**config.mk**
```make
export PLATFORM = asap7
export DESIGN_NAME = if_prefetch
export DESIGN_NICKNAME = d
export VERILOG_FILES = /design/src/rtl/pearl_pkg.sv /design/src/rtl/fetch_fifo.sv /design/src/rtl/if_prefetch.sv
export SDC_FILE = /design/constraint.sdc
export NUM_CORES = 1
export LEC_CHECK = 0
export ABC_AREA = 1
export BUFFER_PORTS_ARGS = -buffer_cell BUFx3_ASAP7_75t_R
export CELL_PAD_IN_SITES_DETAIL_PLACEMENT = 1
export CELL_PAD_IN_SITES_GLOBAL_PLACEMENT = 2
export CORE_ASPECT_RATIO = 1.5
export CORE_MARGIN = 1.5
export CORE_UTILIZATION = 43
export CORNER = TC
export DETAILED_ROUTE_END_ITERATION = 12
export PLACE_DENSITY = 0.91
export SLEW_MARGIN = 20
export SYNTH_ARGS = -nofsm -noshare
export SYNTH_HDL_FRONTEND = slang
export SYNTH_SLANG_ARGS = --single-unit
```
**constraint.sdc**
```tcl
# times in ps, capacitances in fF
create_clock -name clk_i -period 630 [get_ports clk_i]
set_input_delay 63 -clock clk_i [delete_from_list [all_inputs] [get_ports clk_i]]
set_output_delay 63 -clock clk_i [all_outputs]
set_load 1 [all_outputs]
```
**src/rtl/pearl_pkg.sv**
```systemverilog
// Shared front-end constants for the pearl core.
package pearl_pkg;

   localparam int unsigned XLEN        = 32;
   localparam int unsigned FETCH_WIDTH = 32;               // bits per fetched instruction word
   localparam int unsigned FETCH_BYTES = FETCH_WIDTH / 8;  // fetch PC stride

   // Width of a counter that must hold every value 0..depth inclusive.
   function automatic int unsigned cnt_width(input int unsigned depth);
      return $clog2(depth + 1);
   endfunction

endpackage

```
**src/rtl/fetch_fifo.sv**
```systemverilog
// Circular FIFO for fetched {instruction, pc} entries; clear wins over push/pop.
module fetch_fifo #(
   parameter int unsigned WIDTH = 64,
   parameter int unsigned DEPTH = 4,
   localparam int unsigned CW   = $clog2(DEPTH + 1)
) (
   input  logic             clk_i,
   input  logic             rst_ni,
   input  logic             clr_i,
   input  logic             push_i,
   input  logic [WIDTH-1:0] wdata_i,
   input  logic             pop_i,
   output logic [WIDTH-1:0] rdata_o,
   output logic             full_o,
   output logic             empty_o,
   output logic [CW-1:0]    count_o
);

   localparam int unsigned PW = $clog2(DEPTH);

   logic [WIDTH-1:0] mem_q [DEPTH];
   logic [WIDTH-1:0] mem_d [DEPTH];
   logic [PW-1:0]    wptr_q, wptr_d;
   logic [PW-1:0]    rptr_q, rptr_d;
   logic [CW-1:0]    count_q, count_d;
   logic             do_push, do_pop;

   assign full_o  = (count_q == CW'(DEPTH));
   assign empty_o = (count_q == '0);
   assign count_o = count_q;
   assign rdata_o = mem_q[rptr_q];

   // Next-state for storage, pointers and occupancy; pointers wrap since DEPTH is a power of two.
   always_comb begin
      do_push = push_i && !full_o;
      do_pop  = pop_i && !empty_o;
      mem_d   = mem_q;
      wptr_d  = wptr_q;
      rptr_d  = rptr_q;
      count_d = count_q;
      if (clr_i) begin
         wptr_d  = '0;
         rptr_d  = '0;
         count_d = '0;
      end else begin
         if (do_push) begin
            mem_d[wptr_q] = wdata_i;
            wptr_d        = wptr_q + PW'(1);
         end
         if (do_pop) begin
            rptr_d = rptr_q + PW'(1);
         end
         count_d = count_q + CW'(do_push) - CW'(do_pop);
      end
   end

   // Pointer and count registers.
   always_ff @(posedge clk_i or negedge rst_ni) begin
      if (!rst_ni) begin
         wptr_q  <= '0;
         rptr_q  <= '0;
         count_q <= '0;
      end else begin
         wptr_q  <= wptr_d;
         rptr_q  <= rptr_d;
         count_q <= count_d;
      end
   end

   // Data storage needs no reset; entries are only read while counted as valid.
   always_ff @(posedge clk_i) begin
      mem_q <= mem_d;
   end

endmodule

```
**src/rtl/if_prefetch.sv**
```systemverilog
// Instruction prefetcher: credit-limited fetch requests, in-order responses into a queue,
// flush/redirect that discards responses still in flight.
module if_prefetch
   import pearl_pkg::FETCH_BYTES;
   import pearl_pkg::cnt_width;
#(
   parameter int unsigned     XLEN      = pearl_pkg::XLEN,
   parameter logic [XLEN-1:0] RESET_VEC = '0,
   parameter int unsigned     QDEPTH    = 4
) (
   input  logic            clk_i,
   input  logic            arstn_i,
   input  logic            tk_brnch_i,
   input  logic [XLEN-1:0] target_i,
   output logic            req_valid_o,
   input  logic            req_ready_i,
   output logic [XLEN-1:0] req_addr_o,
   input  logic            rsp_valid_i,
   input  logic [XLEN-1:0] rsp_data_i,
   output logic            instr_valid_o,
   input  logic            instr_ready_i,
   output logic [XLEN-1:0] instr_o,
   output logic [XLEN-1:0] instr_pc_o
);

   localparam int unsigned   CW      = cnt_width(QDEPTH);
   localparam int unsigned   EW      = 2 * XLEN;
   localparam logic [CW:0]   DEPTH_C = (CW + 1)'(QDEPTH);
   localparam logic [XLEN-1:0] STEP  = XLEN'(FETCH_BYTES);

   logic [XLEN-1:0] fpc_q, fpc_d;
   logic [XLEN-1:0] rpc_q, rpc_d;
   logic [CW-1:0]   inflight_q, inflight_d;
   logic [CW-1:0]   drop_q, drop_d;
   logic [CW-1:0]   q_count;
   logic            q_full, q_empty;
   logic [EW-1:0]   q_rdata;
   logic [CW:0]     credit_used;
   logic            accept, push, pop;

   // Handshakes and next state. Credit covers in-flight plus queued words so the queue never
   // overflows; req_valid_o is forced low while reset is asserted.
   always_comb begin
      credit_used   = {1'b0, inflight_q} + {1'b0, q_count};
      req_valid_o   = arstn_i && !tk_brnch_i && (credit_used < DEPTH_C);
      req_addr_o    = fpc_q;
      instr_valid_o = !q_empty;
      accept        = req_valid_o && req_ready_i;
      pop           = instr_valid_o && instr_ready_i && !tk_brnch_i;
      push          = rsp_valid_i && (drop_q == '0) && !tk_brnch_i;

      inflight_d = inflight_q + CW'(accept) - CW'(rsp_valid_i);
      fpc_d      = accept ? fpc_q + STEP : fpc_q;
      rpc_d      = rpc_q;
      drop_d     = drop_q;
      if (tk_brnch_i) begin
         // Everything still outstanding after this cycle belongs to the old path.
         fpc_d  = target_i;
         rpc_d  = target_i;
         drop_d = inflight_d;
      end else if (rsp_valid_i) begin
         if (drop_q != '0) begin
            drop_d = drop_q - CW'(1);
         end else begin
            rpc_d = rpc_q + STEP;
         end
      end
   end

   // PC and counter registers.
   always_ff @(posedge clk_i or negedge arstn_i) begin
      if (!arstn_i) begin
         fpc_q      <= RESET_VEC;
         rpc_q      <= RESET_VEC;
         inflight_q <= '0;
         drop_q     <= '0;
      end else begin
         fpc_q      <= fpc_d;
         rpc_q      <= rpc_d;
         inflight_q <= inflight_d;
         drop_q     <= drop_d;
      end
   end

   fetch_fifo #(
      .WIDTH (EW),
      .DEPTH (QDEPTH)
   ) u_fetch_fifo (
      .clk_i   (clk_i),
      .rst_ni  (arstn_i),
      .clr_i   (tk_brnch_i),
      .push_i  (push),
      .wdata_i ({rsp_data_i, rpc_q}),
      .pop_i   (pop),
      .rdata_o (q_rdata),
      .full_o  (q_full),
      .empty_o (q_empty),
      .count_o (q_count)
   );

   assign instr_o    = q_rdata[EW-1:XLEN];
   assign instr_pc_o = q_rdata[XLEN-1:0];

   // A response with nothing outstanding means the memory side is broken.
   rsp_without_req_a: assert property (@(posedge clk_i) disable iff (!arstn_i)
      rsp_valid_i |-> (inflight_q != '0));

   // Credit accounting guarantees a free slot for every live response.
   no_overflow_a: assert property (@(posedge clk_i) disable iff (!arstn_i)
      push |-> !q_full);

endmodule

```
**asap7_excerpts/config.mk**
```make
# Some lines of asap7/config.mk
# A value set with ?= is a default, which the design's own settings replace.
export DONT_USE_CELLS          = *x1p*_ASAP7* *xp*_ASAP7*
export DONT_USE_CELLS          += SDF* ICG*
export IO_PLACER_H             ?= M4
export IO_PLACER_V             ?= M5
export MIN_ROUTING_LAYER       ?= M2
export MIN_CLK_ROUTING_LAYER   ?= M4
export MAX_ROUTING_LAYER       ?= M7
```
**asap7_excerpts/tech.lef**
```lef
# Some lines of asap7/lef/asap7_tech_1x_201209.lef
LAYER M2
  TYPE ROUTING ;
  DIRECTION HORIZONTAL ;
  WIDTH 0.018 ;
  PITCH 0.045 0.036 ;
END M2
LAYER M3
  TYPE ROUTING ;
  DIRECTION VERTICAL ;
  PITCH 0.036 ;
  WIDTH 0.018 ;
END M3
LAYER M4
  TYPE ROUTING ;
  DIRECTION HORIZONTAL ;
  PITCH 0.048 ;
  WIDTH 0.024 ;
END M4
LAYER M5
  TYPE ROUTING ;
  DIRECTION VERTICAL ;
  PITCH 0.048 ;
  WIDTH 0.024 ;
END M5
LAYER M6
  TYPE ROUTING ;
  DIRECTION HORIZONTAL ;
  PITCH 0.064 ;
  WIDTH 0.032 ;
END M6
LAYER M7
  TYPE ROUTING ;
  DIRECTION VERTICAL ;
  PITCH 0.064 ;
  WIDTH 0.032 ;
  TYPE ROUTING ;
  DIRECTION VERTICAL ;
END M7
# Some lines of asap7/lef/asap7sc7p5t_28_R_1x_220121a.lef
SITE asap7sc7p5t
  CLASS CORE ;
  SIZE 0.054 BY 0.270 ;
END asap7sc7p5t
```
**asap7_excerpts/setRC.tcl**
```tcl
# Some lines of asap7/setRC.tcl
# kohm/um and fF/um, for estimates until the routed wires are extracted.
set_layer_rc -layer M2 -resistance 4.62311E-02 -capacitance 1.84542E-01
set_layer_rc -layer M3 -resistance 3.63251E-02 -capacitance 1.53955E-01
set_layer_rc -layer M4 -resistance 2.03083E-02 -capacitance 1.89434E-01
set_layer_rc -layer M5 -resistance 1.93005E-02 -capacitance 1.71593E-01
set_layer_rc -layer M6 -resistance 1.18619E-02 -capacitance 1.76146E-01
set_layer_rc -layer M7 -resistance 1.25311E-02 -capacitance 1.47030E-01
set_wire_rc -signal -resistance 3.23151E-02 -capacitance 1.73323E-01
set_wire_rc -clock -resistance 5.13971E-02 -capacitance 1.44549E-01
```
**asap7_excerpts/cells.lib**
```liberty
/* An excerpt, not the whole library; the values are those that the flow read. Cells: for some kinds
   of gate, the type with the most instances after synthesis of run 1. Some cells of the worst setup
   path after synthesis of run 1 are included. Some of that path's arcs have their delay table, in
   full. Where several tables fit an arc's edges, the slowest sets its delay; tables that set no
   delay on this path are left out. Further tables are examples, with their first few index points
   only. All files have the units and conditions of the first. Other cells, attributes and tables
   are omitted. */
/* asap7/lib/NLDM/asap7sc7p5t_AO_RVT_TT_nldm_211120.lib.gz */
library (asap7sc7p5t_AO_RVT_TT_nldm_211120) {
  delay_model : table_lookup;
  capacitive_load_unit (1,ff);
  leakage_power_unit : "1pW";
  time_unit : "1ps";
  voltage_unit : "1V";
  nom_temperature : 25;
  nom_voltage : 0.7;
  operating_conditions (PVT_0P7V_25C) {
    process : 1;
    temperature : 25;
    voltage : 0.7;
  }
  cell (AO21x1_ASAP7_75t_R) {
    area : 0.08748;
    leakage_power () {
      value : 121.333;
    }
    pin (Y) {
      direction : output;
      function : "(A1 * A2) + (B)";
    }
    pin (A1) {
      direction : input;
      capacitance : 0.556025;
      rise_capacitance : 0.556025;
      fall_capacitance : 0.547479;
    }
    pin (A2) {
      direction : input;
      capacitance : 0.57002;
      rise_capacitance : 0.57002;
      fall_capacitance : 0.56961;
    }
    pin (B) {
      direction : input;
      capacitance : 0.570737;
      rise_capacitance : 0.56451;
      fall_capacitance : 0.570737;
    }
  }
}
/* asap7/lib/NLDM/asap7sc7p5t_INVBUF_RVT_TT_nldm_220122.lib.gz */
library (asap7sc7p5t_INVBUF_RVT_TT_nldm_211120) {
  lu_table_template (delay_template_7x7_x1) {
    variable_1 : input_net_transition;
    variable_2 : total_output_net_capacitance;
  }
  cell (INVx1_ASAP7_75t_R) {
    area : 0.04374;
    leakage_power () {
      value : 51.1588;
    }
    pin (Y) {
      direction : output;
      function : "!A";
      timing () {
        related_pin : "A";
        timing_sense : negative_unate;
        timing_type : combinational;
        cell_fall (delay_template_7x7_x1) {
          index_1 ("5, 10, 20, 40, 80, 160, 320");
          index_2 ("0.72, 1.44, 2.88, 5.76, 11.52, 23.04, 46.08");
          values ( \
            "6.00518, 8.39622, 13.0781, 22.4237, 41.1426, 78.379, 153.031", \
            "7.71302, 10.1596, 14.8368, 24.1492, 42.761, 80.0613, 154.617", \
            "10.1061, 13.3743, 18.4017, 27.697, 46.399, 83.5346, 158.105", \
            "13.269, 17.8226, 24.5832, 35.049, 53.655, 90.7296, 165.181", \
            "17.3575, 23.7179, 33.1966, 47.1425, 68.0362, 105.158, 179.514", \
            "22.5185, 31.2389, 44.3655, 63.7283, 92.1292, 134.491, 208.906", \
            "28.6074, 40.4989, 58.5851, 85.3283, 124.678, 182.428, 267.697" \
          );
        }
      }
    }
    pin (A) {
      direction : input;
      capacitance : 0.619928;
      rise_capacitance : 0.619928;
      fall_capacitance : 0.619647;
    }
  }
}
/* asap7/lib/NLDM/asap7sc7p5t_SEQ_RVT_TT_nldm_220123.lib */
library (asap7sc7p5t_SEQ_RVT_TT_nldm_220123) {
  power_lut_template (passive_power_template_7x1) {
    variable_1 : input_transition_time;
  }
  cell (DFFHQNx1_ASAP7_75t_R) {
    area : 0.2916;
    leakage_power () {
      value : 229.737;
    }
    pin (QN) {
      direction : output;
      function : "IQN";
    }
    pin (CLK) {
      direction : input;
      capacitance : 0.474736;
      rise_capacitance : 0.474467;
      fall_capacitance : 0.474736;
      internal_power () {
        when : "(!D * !QN)";
        fall_power (passive_power_template_7x1) {
          index_1 ("5, 10, 20");
          values ( \
            "0.573837, 0.570405, 0.564506" \
          );
        }
      }
    }
    pin (D) {
      direction : input;
      capacitance : 0.558822;
      rise_capacitance : 0.558822;
      fall_capacitance : 0.555706;
    }
    ff (IQN,IQNN) {
      clocked_on : "CLK";
      next_state : "!D";
    }
  }
}
/* asap7/lib/NLDM/asap7sc7p5t_SIMPLE_RVT_TT_nldm_211120.lib.gz */
library (asap7sc7p5t_SIMPLE_RVT_TT_nldm_211120) {
  lu_table_template (delay_template_7x7_x1) {
    variable_1 : input_net_transition;
    variable_2 : total_output_net_capacitance;
  }
  cell (FAx1_ASAP7_75t_R) {
    area : 0.20412;
    pin (CON) {
      direction : output;
      function : "(!A * !B) + (!A * !CI) + (!B * !CI)";
    }
    pin (SN) {
      direction : output;
      function : "(A * B * !CI) + (A * !B * CI) + (!A * B * CI) + (!A * !B * !CI)";
      timing () {
        related_pin : "CON";
        timing_sense : negative_unate;
        timing_type : combinational_fall;
        when : "(A * B * !CI)";
        cell_fall (delay_template_7x7_x1) {
          index_1 ("5, 10, 20, 40, 80, 160, 320");
          index_2 ("0.72, 1.44, 2.88, 5.76, 11.52, 23.04, 46.08");
          values ( \
            "9.12427, 12.398, 18.7909, 31.5272, 56.9556, 107.771, 209.391", \
            "10.8285, 14.1095, 20.6066, 33.3658, 58.81, 109.612, 211.192", \
            "14.0135, 17.6039, 24.0146, 36.8151, 62.3052, 113.18, 214.715", \
            "18.2866, 23.1746, 31.0126, 44.0089, 69.345, 120.212, 221.661", \
            "23.8213, 30.5483, 41.0534, 57.5739, 83.5708, 133.98, 235.823", \
            "30.8099, 39.9598, 54.6252, 76.8691, 110.184, 161.981, 263.522", \
            "39.1439, 51.6344, 71.6335, 102.424, 148.252, 215.907, 320.89" \
          );
        }
      }
    }
    pin (A) {
      direction : input;
      capacitance : 1.82696;
      rise_capacitance : 1.82329;
      fall_capacitance : 1.82696;
    }
    pin (B) {
      direction : input;
      capacitance : 1.99671;
      rise_capacitance : 1.99586;
      fall_capacitance : 1.99671;
    }
    pin (CI) {
      direction : input;
      capacitance : 1.49446;
      rise_capacitance : 1.4923;
      fall_capacitance : 1.49446;
    }
  }
  cell (NAND2x1_ASAP7_75t_R) {
    area : 0.08748;
    leakage_power () {
      value : 91.2355;
    }
    pin (Y) {
      direction : output;
      function : "(!A) + (!B)";
    }
    pin (A) {
      direction : input;
      capacitance : 0.990183;
      rise_capacitance : 0.990183;
      fall_capacitance : 0.953971;
    }
    pin (B) {
      direction : input;
      capacitance : 0.990331;
      rise_capacitance : 0.988843;
      fall_capacitance : 0.990331;
    }
  }
  cell (NOR2x1_ASAP7_75t_R) {
    area : 0.08748;
    leakage_power () {
      value : 82.0628;
    }
    pin (Y) {
      direction : output;
      function : "(!A * !B)";
    }
    pin (A) {
      direction : input;
      capacitance : 1.00136;
      rise_capacitance : 0.963743;
      fall_capacitance : 1.00136;
    }
    pin (B) {
      direction : input;
      capacitance : 1.01718;
      rise_capacitance : 1.01718;
      fall_capacitance : 1.01471;
    }
  }
  cell (OR3x1_ASAP7_75t_R) {
    area : 0.08748;
    pin (Y) {
      direction : output;
      function : "(A) + (B) + (C)";
      timing () {
        related_pin : "C";
        timing_sense : positive_unate;
        timing_type : combinational;
        cell_fall (delay_template_7x7_x1) {
          index_1 ("5, 10, 20, 40, 80, 160, 320");
          index_2 ("0.72, 1.44, 2.88, 5.76, 11.52, 23.04, 46.08");
          values ( \
            "27.9606, 31.5357, 37.4773, 47.77, 66.8839, 104.335, 178.991", \
            "29.074, 32.6708, 38.621, 48.8835, 68.0187, 105.477, 180.134", \
            "31.1625, 34.7543, 40.6799, 50.9759, 70.111, 107.56, 182.219", \
            "34.8504, 38.4776, 44.4442, 54.7112, 73.8859, 111.315, 185.969", \
            "40.131, 43.9123, 50.0861, 60.5315, 79.814, 117.305, 191.944", \
            "47.9471, 51.9898, 58.5046, 69.3361, 88.8213, 126.511, 201.259", \
            "60.1479, 64.6324, 71.6151, 82.9485, 102.859, 140.383, 215.225" \
          );
        }
      }
    }
    pin (A) {
      direction : input;
      capacitance : 0.591509;
      rise_capacitance : 0.591509;
      fall_capacitance : 0.589412;
    }
    pin (B) {
      direction : input;
      capacitance : 0.553062;
      rise_capacitance : 0.541743;
      fall_capacitance : 0.553062;
    }
    pin (C) {
      direction : input;
      capacitance : 0.553348;
      rise_capacitance : 0.540973;
      fall_capacitance : 0.553348;
    }
  }
}
```
# The excerpt's cells in the synthesized netlist of run 1
[synth_cells_by_type] lib_cell="AO21x1" n=430 area_um2=37.616
[synth_cells_by_type] lib_cell="NOR2x1" n=302 area_um2=26.419
[synth_cells_by_type] lib_cell="DFFHQNx1" n=256 area_um2=74.650
[synth_cells_by_type] lib_cell="NAND2x1" n=119 area_um2=10.410
[synth_cells_by_type] lib_cell="INVx1" n=91 area_um2=3.980
[synth_cells_by_type] lib_cell="OR3x1" n=14 area_um2=1.225
[synth_cells_by_type] lib_cell="FAx1" n=1 area_um2=0.204
[synth_cells_by_type] lib_cell="other types (35)" n=602 area_um2=87.713
[synth_cells_by_type] lib_cell="all cells" n=1815 area_um2=242.218

# Slew, load and delay along the worst setup path after synthesis of run 1
# OpenSTA, ideal clock, no wires.
[synth_path_start] path_kind="flip-flop to flip-flop" launch_clock_arrival_ps=0.0
[synth_arcs] lib_cell="DFFASRHQNx1" arc="CLK->QN" edge_in_out="rise->rise" input_slew_ps=0.0 fanout=6 load_fF=5.92 arc_delay_ps=78.1 out_arrival_ps=78.1
[synth_arcs] lib_cell="INVx1" arc="A->Y" edge_in_out="rise->fall" input_slew_ps=64.6 fanout=1 load_fF=0.55 arc_delay_ps=14.5 out_arrival_ps=92.5
[synth_arcs] lib_cell="OR3x1" arc="C->Y" edge_in_out="fall->fall" input_slew_ps=16.9 fanout=1 load_fF=0.63 arc_delay_ps=30.1 out_arrival_ps=122.6
[synth_arcs] lib_cell="BUFx3" arc="A->Y" edge_in_out="fall->fall" input_slew_ps=11.4 fanout=4 load_fF=2.73 arc_delay_ps=20.8 out_arrival_ps=143.4
[synth_arcs] lib_cell="AND3x1" arc="A->Y" edge_in_out="fall->fall" input_slew_ps=11.0 fanout=2 load_fF=1.45 arc_delay_ps=18.6 out_arrival_ps=162.0
[synth_arcs] lib_cell="XOR2x2" arc="A->Y" edge_in_out="fall->rise" input_slew_ps=13.5 fanout=2 load_fF=3.04 arc_delay_ps=39.1 out_arrival_ps=201.1
[synth_arcs] lib_cell="NOR2x2" arc="B->Y" edge_in_out="rise->fall" input_slew_ps=19.9 fanout=2 load_fF=2.11 arc_delay_ps=13.3 out_arrival_ps=214.4
[synth_arcs] lib_cell="FAx1" arc="CI->CON" edge_in_out="fall->rise" input_slew_ps=17.9 fanout=2 load_fF=1.65 arc_delay_ps=30.0 out_arrival_ps=244.4
[synth_arcs] lib_cell="FAx1" arc="CON->SN" edge_in_out="rise->fall" input_slew_ps=54.7 fanout=1 load_fF=1.01 arc_delay_ps=22.6 out_arrival_ps=267.0
[synth_arcs] lib_cell="NOR2x1" arc="B->Y" edge_in_out="fall->rise" input_slew_ps=38.7 fanout=1 load_fF=0.56 arc_delay_ps=14.4 out_arrival_ps=281.4
[synth_capture] arrival_ps=281.4 required_time_ps=603.9 path_slack_ps=322.5

==> results of run 1 <==
## state kept, by name (all words and copies together), names as in the netlist
name and cells:
u_fetch_fifo.rptr_q 2, u_fetch_fifo.mem_q 256, req_addr_o 31, drop_q 3
u_fetch_fifo.count_o 3, rpc_q 31, inflight_q 3, u_fetch_fifo.wptr_q 2
## logic make-up (layout without fill, tap and decap cells)
group | after synthesis | count (layout)
DFF | 331 | 331
other | 1 | 75
adders and majority gates | 1 | 1
buffers and inverters | 228 | 364
and+or+nand+nor | 561 | 561
xor gates and xnor gates | 19 | 19
AOI/OAI and AO/OA | 674 | 674
## worst min-delay path by stage
stage | from | to | slack, ps | depth (start not counted)
4_1_cts | target_i[1] | req_addr_o[1] | 0.9 | 3
3_5_place_dp | rpc_q[15] | rpc_q[15] | 63 | 1
6_report | tk_brnch_i | u_fetch_fifo.count_o[1] | 7 | 2
3_3_place_gp | rpc_q[15] | rpc_q[15] | 63 | 1
2_1_floorplan | arstn_i | drop_q[0] | 42 | 0
5_1_grt | tk_brnch_i | u_fetch_fifo.count_o[1] | 2 | 2
## stage by stage
step           area, um2  std cells
2_1_floorplan        245       1889
3_3_place_gp         254       2165
3_5_place_dp         254       2165
4_1_cts              265       2238
5_1_grt              265       2239
6_report             265       2239
## power groups by stage
stage	registers, mW	logic [mW]	clock network, mW
global placement	0.943	0.919	0
CTS	0.927	0.936	0.486
detailed placement	0.947	0.928	0
floorplan	0.931	0.696	0
finish	0.926	0.923	0.479
global route	0.933	0.975	0.503
## critical path: stages, from the launching register on
cell and delay, ps:
DFFASRHQNx1 72, INVx3 103, BUFx3 69, AO21x1 25, AO21x1 19, NAND2x1 12
BUFx3 19
## what timing repair did
action / in CTS / in global routing
hold buffers: 41 / 1
resized for setup: 0 / 0
hold endpoints to repair: 158 / 1
## cell type report
cell class / count / area [um2] / share of cell area (%)
Timing Repair Buffer: 228 / 19.7 / 7.43
Multi-Input combinational cell: 1255 / 120 / 45.2
Tie cell: 75 / 3.28 / 1.24
Inverter: 104 / 4.81 / 1.82
Clock buffer: 25 / 7.28 / 2.75
Sequential cell: 331 / 103 / 38.9
Tap cell: 214 / 6.24 / 2.36
Clock inverter: 7 / 0.875 / 0.330
## Yosys cell counts, drive strengths merged (5+ instances only)
library cell / instances
INV: 104
OR3: 14
OR4: 7
NOR2: 314
OA21: 26
NAND2: 125
DFFASRHQN: 75
NAND3: 7
AO221: 6
OA211: 7
BUF: 124
AOI21: 24
AND2: 34
DFFHQN: 256
AO21: 572
OAI21: 28
OA22: 5
XOR2: 19
AND3: 52
## per-layer routing
| metal | vias to the layer above | routed length, um |
|---|---|---|
| M2 | 9065 | 2170 |
| M3 | 606 | 2740 |
| M1 | 6346 | - |
| M4 | 87 | 347 |
| M5 | 0 | 98 |
| M7 | - | 0 |
| M6 | 0 | 0 |
==> impl_metrics.toml, run 1 <==
[status]
status = "finished, final reports clean"

[timing]
fin_worst_skew_ps = 10.5
final.setup.tns_ps = 0
finalCritPeriodShare_pct = 77.8
setup_viol = 0
worst_pin_slew_ps = 247
max_freq_mhz = 2040
whs_ps = 6.51
rsz0062_at_grt = "no"
relSlewSlack_pct = 22.8
hold_viol_final = 0
slew_viol_final = 0
setup_slack_ps = 140
min_period_ps = 490

[die]
initial_core_util_pct = 43.4
die_h_um = 32.1
num_io_pins = 168
die_width_um = 22.4
fp-row-count = 107
core_um2 = 559
dieArea_um2 = 718

[global_route]
grt.busiest_layer = "M2"
grt_max_degree = 129
m2_usage_pct = 19.9
grt_pass1_vias = 15800
grt_pass1_wl_um = 8350
use_m3_pct = 19.1
track_usage_pct = 8.73
m4_usage_pct = 1.69
grt_overflow_total = 0

[logic_synthesis]
synth-seq-area-share_pct = 42.6
syn_area_um2 = 242
synth-compound-area-share_pct = 26.4
async_flop_share_pct = 22.7
synth_xor_area_share_pct = 1.28
synth_seq_cells = 331
syn_avg_cell_area_um2 = 0.133
synth_cell_types = 42
synth_top_cell_area_share_pct = 30.8
synth_comb_area_leader = "compound AO/OA/AOI/OAI gates"
ys_top_cells_by_area = "DFFHQNx1, AO21x1, DFFASRHQNx1, NOR2x1, AO21x2"
dominantRegCellSynth = "DFFHQNx1"
yosys.area_share.simple_pct = 21.6
syn_inst = 1815
synth_top_area_cell = "DFFHQNx1"
ys_warn_count = 1
synthAdderAreaFrac_pct = 0.0843

[power]
p_switching_mw = 0.756
cellLeakagePower_nw = 221
netSwitchingFraction_pct = 32.5
p_seq_share_pct = 39.8
p_int_mw = 1.57
power.density_nw_per_um2 = 8790
irDropWorstVdd_uv = 2780
power_frac_comb_pct = 39.6
power_mw = 2.33
power.share.clock_pct = 20.6

[worst_setup_path]
rr_worst_depth = 9
ff2ff_setup_slack_ps = 161
startpoint_type = "flop"
crit_start = "u_fetch_fifo.rptr_q[0]"
crit_fanout = 89
crit_path_end = "instr_pc_o[0]"
worstReg2RegStart = "drop_q[0]"
worst_ep_arrival_time_ps = 427
regToRegEndpoint = "u_fetch_fifo.mem_q[138]"
endpoint_kind = "output port"
crit_type = "reg2out"
required_ps = 567

[drt]
drt_first_pass_iters = 4
drt-total-wl_um = 5360
drc = 0
dr.first_iter.drc_count = 257
via_count = 16100
detail_route.wl_per_cell_um = 2.40
ant_nets = 0
via_per_inst = 7.19

[job]
maxCapViolations = 0

[clock_tree]
path_clk_slew_ps = 19
clk_latency_ps = 90
cts_tree = "built"
postCtsSetupRepairBufs = 0
cts_root_buf = "BUFx8"
cts_buffer_depth = 3
cts.sinks = 331
cts_made_buffers = 19
htreeDepth = 1

[cells_and_area]
fillers = 3618
synthToLayoutAreaGrowth_pct = 9.33
layout_common_cells = "AO21x1, NOR2x1, DFFHQNx1"
final_common_cell = "AO21x1"
n_antenna_cell = 0
drive_above_1_share_pct = 26.3
postLayoutCoreUtil_pct = 47.4
nets = 2085

[placement]
port_buffers = 167
place_ws_ps = 195
gp_congestion = 0.546
dpl.hpwl_um = 3630

[hold_path]
min_path_type = "in2reg"
(Power assumes the default switching activity.)
==> run 2: changes to the inputs <==
--- a/config.mk
+++ b/config.mk
@@ -11,10 +11,10 @@
 export CELL_PAD_IN_SITES_GLOBAL_PLACEMENT = 2
 export CORE_ASPECT_RATIO = 1.5
 export CORE_MARGIN = 1.5
-export CORE_UTILIZATION = 43
+export CORE_UTILIZATION = 40
 export CORNER = TC
 export DETAILED_ROUTE_END_ITERATION = 12
-export PLACE_DENSITY = 0.91
+export PLACE_DENSITY = 0.86
 export SLEW_MARGIN = 20
 export SYNTH_ARGS = -nofsm -noshare
 export SYNTH_HDL_FRONTEND = slang
==> constraint.sdc (replaced) <==
# times in ps, capacitances in fF
create_clock -name clk_i -period 460 [get_ports clk_i]
set_input_delay 46 -clock clk_i [delete_from_list [all_inputs] [get_ports clk_i]]
set_output_delay 46 -clock clk_i [all_outputs]
set_load 1 [all_outputs]
==> run 2 against run 1 <==
  * Critical path type unchanged
  * Highest routed layer unchanged
  * Largest cell class unchanged
  * First-iteration DRC count up 19%
  * Die area up 6.6%
  * Combinational power up 39%
==> impl_metrics.toml, run 2 (synthesis results as in run 1) <==
[status]
status = "finished, final reports clean"

[drt]
via_count = 16600
via_per_inst = 7.16
drc = 0
dr.first_iter.drc_count = 306
drt_first_pass_iters = 3
drt-total-wl_um = 5510
ant_nets = 0
detail_route.wl_per_cell_um = 2.38

[timing]
setup_viol = 0
hold_viol_final = 0
rsz0062_at_grt = "no"
relSlewSlack_pct = 36.3
final.setup.tns_ps = 0
worst_pin_slew_ps = 204
min_period_ps = 432
fin_worst_skew_ps = 9.14
slew_viol_final = 0
finalCritPeriodShare_pct = 94.0
max_freq_mhz = 2310

[cells_and_area]
n_antenna_cell = 0
synthToLayoutAreaGrowth_pct = 11.9
fillers = 3807
drive_above_1_share_pct = 28.8
multi_input_area_um2 = 120
largest_register = "u_fetch_fifo.mem_q"
layout_common_cells = "AO21x1, NOR2x1, DFFHQNx1"
largest_register_ff_count = 256
ff_latch_area_um2 = 103
nets = 2157
postLayoutCoreUtil_pct = 45.1
final_common_cell = "AO21x1"

[die]
die_width_um = 23.1
die_h_um = 33.1
core_um2 = 600
initial_core_util_pct = 40.3
num_io_pins = 168
dieArea_um2 = 765
fp-row-count = 111

[worst_setup_path]
worstPathCellList = "INVx3 -> BUFx10 -> AO21x1 -> AO21x1 -> NAND2x1 -> BUFx3"
worst_ep_arrival_time_ps = 386
crit_fanout = 58
worstReg2RegStart = "u_fetch_fifo.count_o[1]"
crit_type = "reg2out"
crit_path_frequent_cell = "AO21x1"
slowest_stage = "DFFASRHQNx1"
startpoint_type = "flop"
max_stage_delay_ps = 70
rr_worst_depth = 8
required_ps = 414
ff2ff_setup_slack_ps = 87
endpoint_kind = "output port"
regToRegEndpoint = "req_addr_o[13]"

[global_route]
use_m3_pct = 18.2
grt_max_degree = 129
m4_usage_pct = 1.71
m2_usage_pct = 19.3
track_usage_pct = 8.39
grt_overflow_total = 0
grt.busiest_layer = "M2"
grt_pass1_wl_um = 8530
grt_pass1_vias = 16100

[power]
irDropWorstVdd_uv = 4310
p_switching_mw = 1.04
power.density_nw_per_um2 = 11800
p_seq_share_pct = 39.5
netSwitchingFraction_pct = 32.4
cellLeakagePower_nw = 228
power_frac_comb_pct = 40.1
p_int_mw = 2.17
power.share.clock_pct = 20.4

[hold_path]
min_path_type = "in2reg"
worst_hold_path.num_cells = 4
min_delay_worst_endpoint = "rpc_q[0]"
holdCritStartpoint = "target_i[0]"

[clock_tree]
cts.sinks = 331
htreeDepth = 1
cts_buffer_depth = 3
clk_latency_ps = 89
cts_made_buffers = 19
cts_tree = "built"
cts_root_buf = "BUFx8"
path_clk_slew_ps = 18
postCtsSetupRepairBufs = 0

[placement]
dpl.hpwl_um = 3640
gp_congestion = 0.545
port_buffers = 167

[job]
maxCapViolations = 0
[run 2: power groups by stage]
stage / clock network (mW) / registers, mW / logic, mW
final: 0.653 / 1.27 / 1.28
after global routing: 0.684 / 1.28 / 1.36
after floorplan: 0 / 1.28 / 0.953
after detailed placement: 0 / 1.29 / 1.28
after CTS: 0.661 / 1.27 / 1.31
after global placement: 0 / 1.29 / 1.27
[run 2: worst max path at each step]
stage	from	to	slack [ps]	depth (start not counted)
after CTS	u_fetch_fifo.rptr_q[0]	instr_pc_o[7]	26	6
final	u_fetch_fifo.rptr_q[0]	instr_pc_o[7]	28	6
after global routing	u_fetch_fifo.rptr_q[0]	instr_pc_o[7]	10	6
after global placement	tk_brnch_i	rpc_q[7]	97	7
after floorplan	u_fetch_fifo.count_o[1]	u_fetch_fifo.count_o[1]	153	8
after detailed placement	tk_brnch_i	rpc_q[7]	92	7
[run 2: metrics by stage]
step                      total power [mW]  hold slack (ps)  std cells  worst slack [ps]  area (um2)
final                                 3.20             8.95       2319              27.7         271
after global routing                  3.32             4.89       2319              10.0         271
after CTS                             3.24             3.59       2319              25.7         271
after detailed placement              2.58             49.0       2178              91.5         255
after global placement                2.56             49.5       2178              97.0         255
after floorplan                       2.23             24.8       1889               153         245
[run 2: what timing repair did]
| item | CTS | global route |
|---|---|---|
| hold buffers | 109 | 0 |
| resized for setup | 0 | 0 |
| endpoints found under the setup margin | 0 | 0 |
| hold endpoints to repair | 196 | 0 |
[run 2: per-layer routing]
metal / up-vias / wire (um)
M5: 0 / 90
M7: - / 0
M4: 85 / 349
M1: 6493 / -
M2: 9393 / 2250
M6: 0 / 0
M3: 633 / 2820
[run 2: layout make-up]
class	instances	area share, %
clock buffer	27	2.72
clock inverter	5	0.323
inverter	104	1.78
multi-input combinational	1255	44.1
sequential	331	38.0
tap	222	2.39
tie	75	1.21
timing repair buffer	300	9.42
[run 2: critical path, delay by kind of cell (launching register included)]
family / cells / cell delay (ps)
compound gates: 2 / 63
simple gates: 1 / 15
flops: 1 / 70
buf+inv: 3 / 127
==> run 3: changes to the inputs <==
--- a/config.mk
+++ b/config.mk
@@ -15,6 +15,7 @@
 export CORNER = TC
 export DETAILED_ROUTE_END_ITERATION = 12
 export PLACE_DENSITY = 0.86
+export REMOVE_ABC_BUFFERS = 1
 export SLEW_MARGIN = 20
 export SYNTH_ARGS = -nofsm -noshare
 export SYNTH_HDL_FRONTEND = slang
==> constraint.sdc (replaced) <==
# times in ps, capacitances in fF
create_clock -name clk_i -period 430 [get_ports clk_i]
set_input_delay 43 -clock clk_i [delete_from_list [all_inputs] [get_ports clk_i]]
set_output_delay 43 -clock clk_i [all_outputs]
set_load 1 [all_outputs]
==> run 3 against run 2 <==
  * Critical path depth fell by 1
  * Register-to-register slack got worse by 33 ps
  * Highest routed layer unchanged
  * Hold slack got worse by 11 ps
  * Total power rose by 7.6%
  * Sequential power rose by 7%
  * The flow now finishes with violations (hold timing, setup timing)
  * Global-route usage barely moved
==> impl_metrics.toml, run 3 (synthesis results as in run 1) <==
[status]
status = "finished, violations left"
violations = "hold timing, setup timing"

[die]
die_width_um = 23.1
core_um2 = 600
die_h_um = 33.1
fp-row-count = 111
num_io_pins = 168
initial_core_util_pct = 40.3
dieArea_um2 = 765

[drt]
drt_first_pass_iters = 4
via_count = 16500
drt-total-wl_um = 5420
ant_nets = 0
dr.first_iter.drc_count = 306
via_per_inst = 7.07
detail_route.wl_per_cell_um = 2.32
drc = 0

[placement]
port_buffers = 167
gp_congestion = 0.529
dpl_cell_area_um2 = 256
dpl.hpwl_um = 3630

[job]
maxCapViolations = 0

[hold_path]
min_path_type = "in2async"

[timing]
hold_viol_final = 1
finalCritPeriodShare_pct = 101
max_freq_mhz = 2300
worst_pin_slew_ps = 213
setup_viol = 6
fin_worst_skew_ps = 8.51
final.setup.tns_ps = -14.6
setup_slack_ps = -4.98
rsz0062_at_grt = "no"
min_period_ps = 435
slew_viol_final = 0
whs_ps = -1.96
relSlewSlack_pct = 33.4

[cells_and_area]
drive_above_1_share_pct = 29.2
final_common_cell = "AO21x1"
fin_area_um2 = 272
n_antenna_cell = 0
largest_register_ff_count = 256
fillers = 3861
largest_register = "u_fetch_fifo.mem_q"
nets = 2168
synthToLayoutAreaGrowth_pct = 12.4
layout_common_cells = "AO21x1, NOR2x1, DFFHQNx1"

[global_route]
grt_overflow_total = 0
grt_max_degree = 104
grt_pass1_wl_um = 8540
grt_pass1_vias = 16500
track_usage_pct = 8.34

[worst_setup_path]
startpoint_type = "flop"
endpoint_kind = "output port"
crit_type = "reg2out"
worst_ep_arrival_time_ps = 392
crit_fanout = 103
worstReg2RegStart = "u_fetch_fifo.count_o[1]"
required_ps = 387
rr_worst_depth = 8
ff2ff_setup_slack_ps = 54
regToRegEndpoint = "req_addr_o[13]"

[clock_tree]
cts_tree = "built"
cts_made_buffers = 19
cts_buffer_depth = 3
path_clk_slew_ps = 17
cts_root_buf = "BUFx8"
cts.sinks = 331
clk_latency_ps = 89
htreeDepth = 1

[power]
power_mw = 3.45
cellLeakagePower_nw = 232
power.density_nw_per_um2 = 12700
irDropWorstVdd_uv = 4080
==> run 3: metal layers <==
metal | wire, um | GRT usage (%) | share of wire, % | vias up
M4 | 325 | 1.58 | 6.0 | 90
M1 | - | - | - | 6513
M5 | 94 | 1.24 | 1.7 | 0
M3 | 2850 | 18.8 | 53 | 567
M6 | 0 | 0 | 0 | 0
M2 | 2150 | 18.4 | 40 | 9299
M7 | 0 | 0 | 0 | -
==> run 3: worst max path at each step <==
stage	start	end	slack (ps)	depth (start not counted)
global route	u_fetch_fifo.rptr_q[0]	instr_pc_o[10]	7	5
detailed placement	u_fetch_fifo.count_o[1]	req_addr_o[13]	62	8
floorplan	u_fetch_fifo.rptr_q[0]	instr_o[0]	-579	4
finish	u_fetch_fifo.rptr_q[0]	instr_o[29]	-5	5
CTS	u_fetch_fifo.rptr_q[0]	instr_pc_o[12]	12	5
global placement	u_fetch_fifo.count_o[1]	req_addr_o[13]	64	8
==> run 3: report_power, final <==
group	switching [mW]	internal, mW
sequential	0.157	1.20
clock	0.327	0.395
combinational	0.620	0.750
total	1.10	2.35
==> run 3: metrics by stage <==
step | instances | utilization, % | hold slack [ps] | setup WS [ps]
global placement | 2190 | 42.7 | 62.1 | 64.5
detailed placement | 2190 | 42.7 | 62.8 | 62.0
finish | 2331 | 45.4 | -1.96 | -4.98
global route | 2331 | 45.4 | 2.04 | 6.85
floorplan | 1765 | - | 21.8 | -579
CTS | 2331 | 45.4 | 1.46 | 12.5
==> run 3: what timing repair did <==
action                     CTS  global route
resized for setup            0             2
setup endpoints to repair    0            11
hold endpoints to repair   260             0
setup buffers                0             0
hold buffers               108             0
==> run 3: area by class of cell <==
| class | count | area (um2) | area share [%] |
|---|---|---|---|
| Multi-Input combinational cell | 1255 | 120 | 43.9 |
| Sequential cell | 331 | 103 | 37.8 |
| Timing Repair Buffer | 311 | 26.8 | 9.84 |
| Clock buffer | 27 | 7.87 | 2.89 |
| Tap cell | 222 | 6.47 | 2.38 |
| Inverter | 104 | 4.83 | 1.77 |
| Tie cell | 75 | 3.28 | 1.20 |
| Clock inverter | 6 | 0.467 | 0.171 |
==> run 3: worst max-delay path, cell delays in order (launching register included) <==
cell         delay [ps]
DFFASRHQNx1          81
BUFx10               48
AO21x1               51
AO21x1               25
NAND2x1              16
BUFx3                19
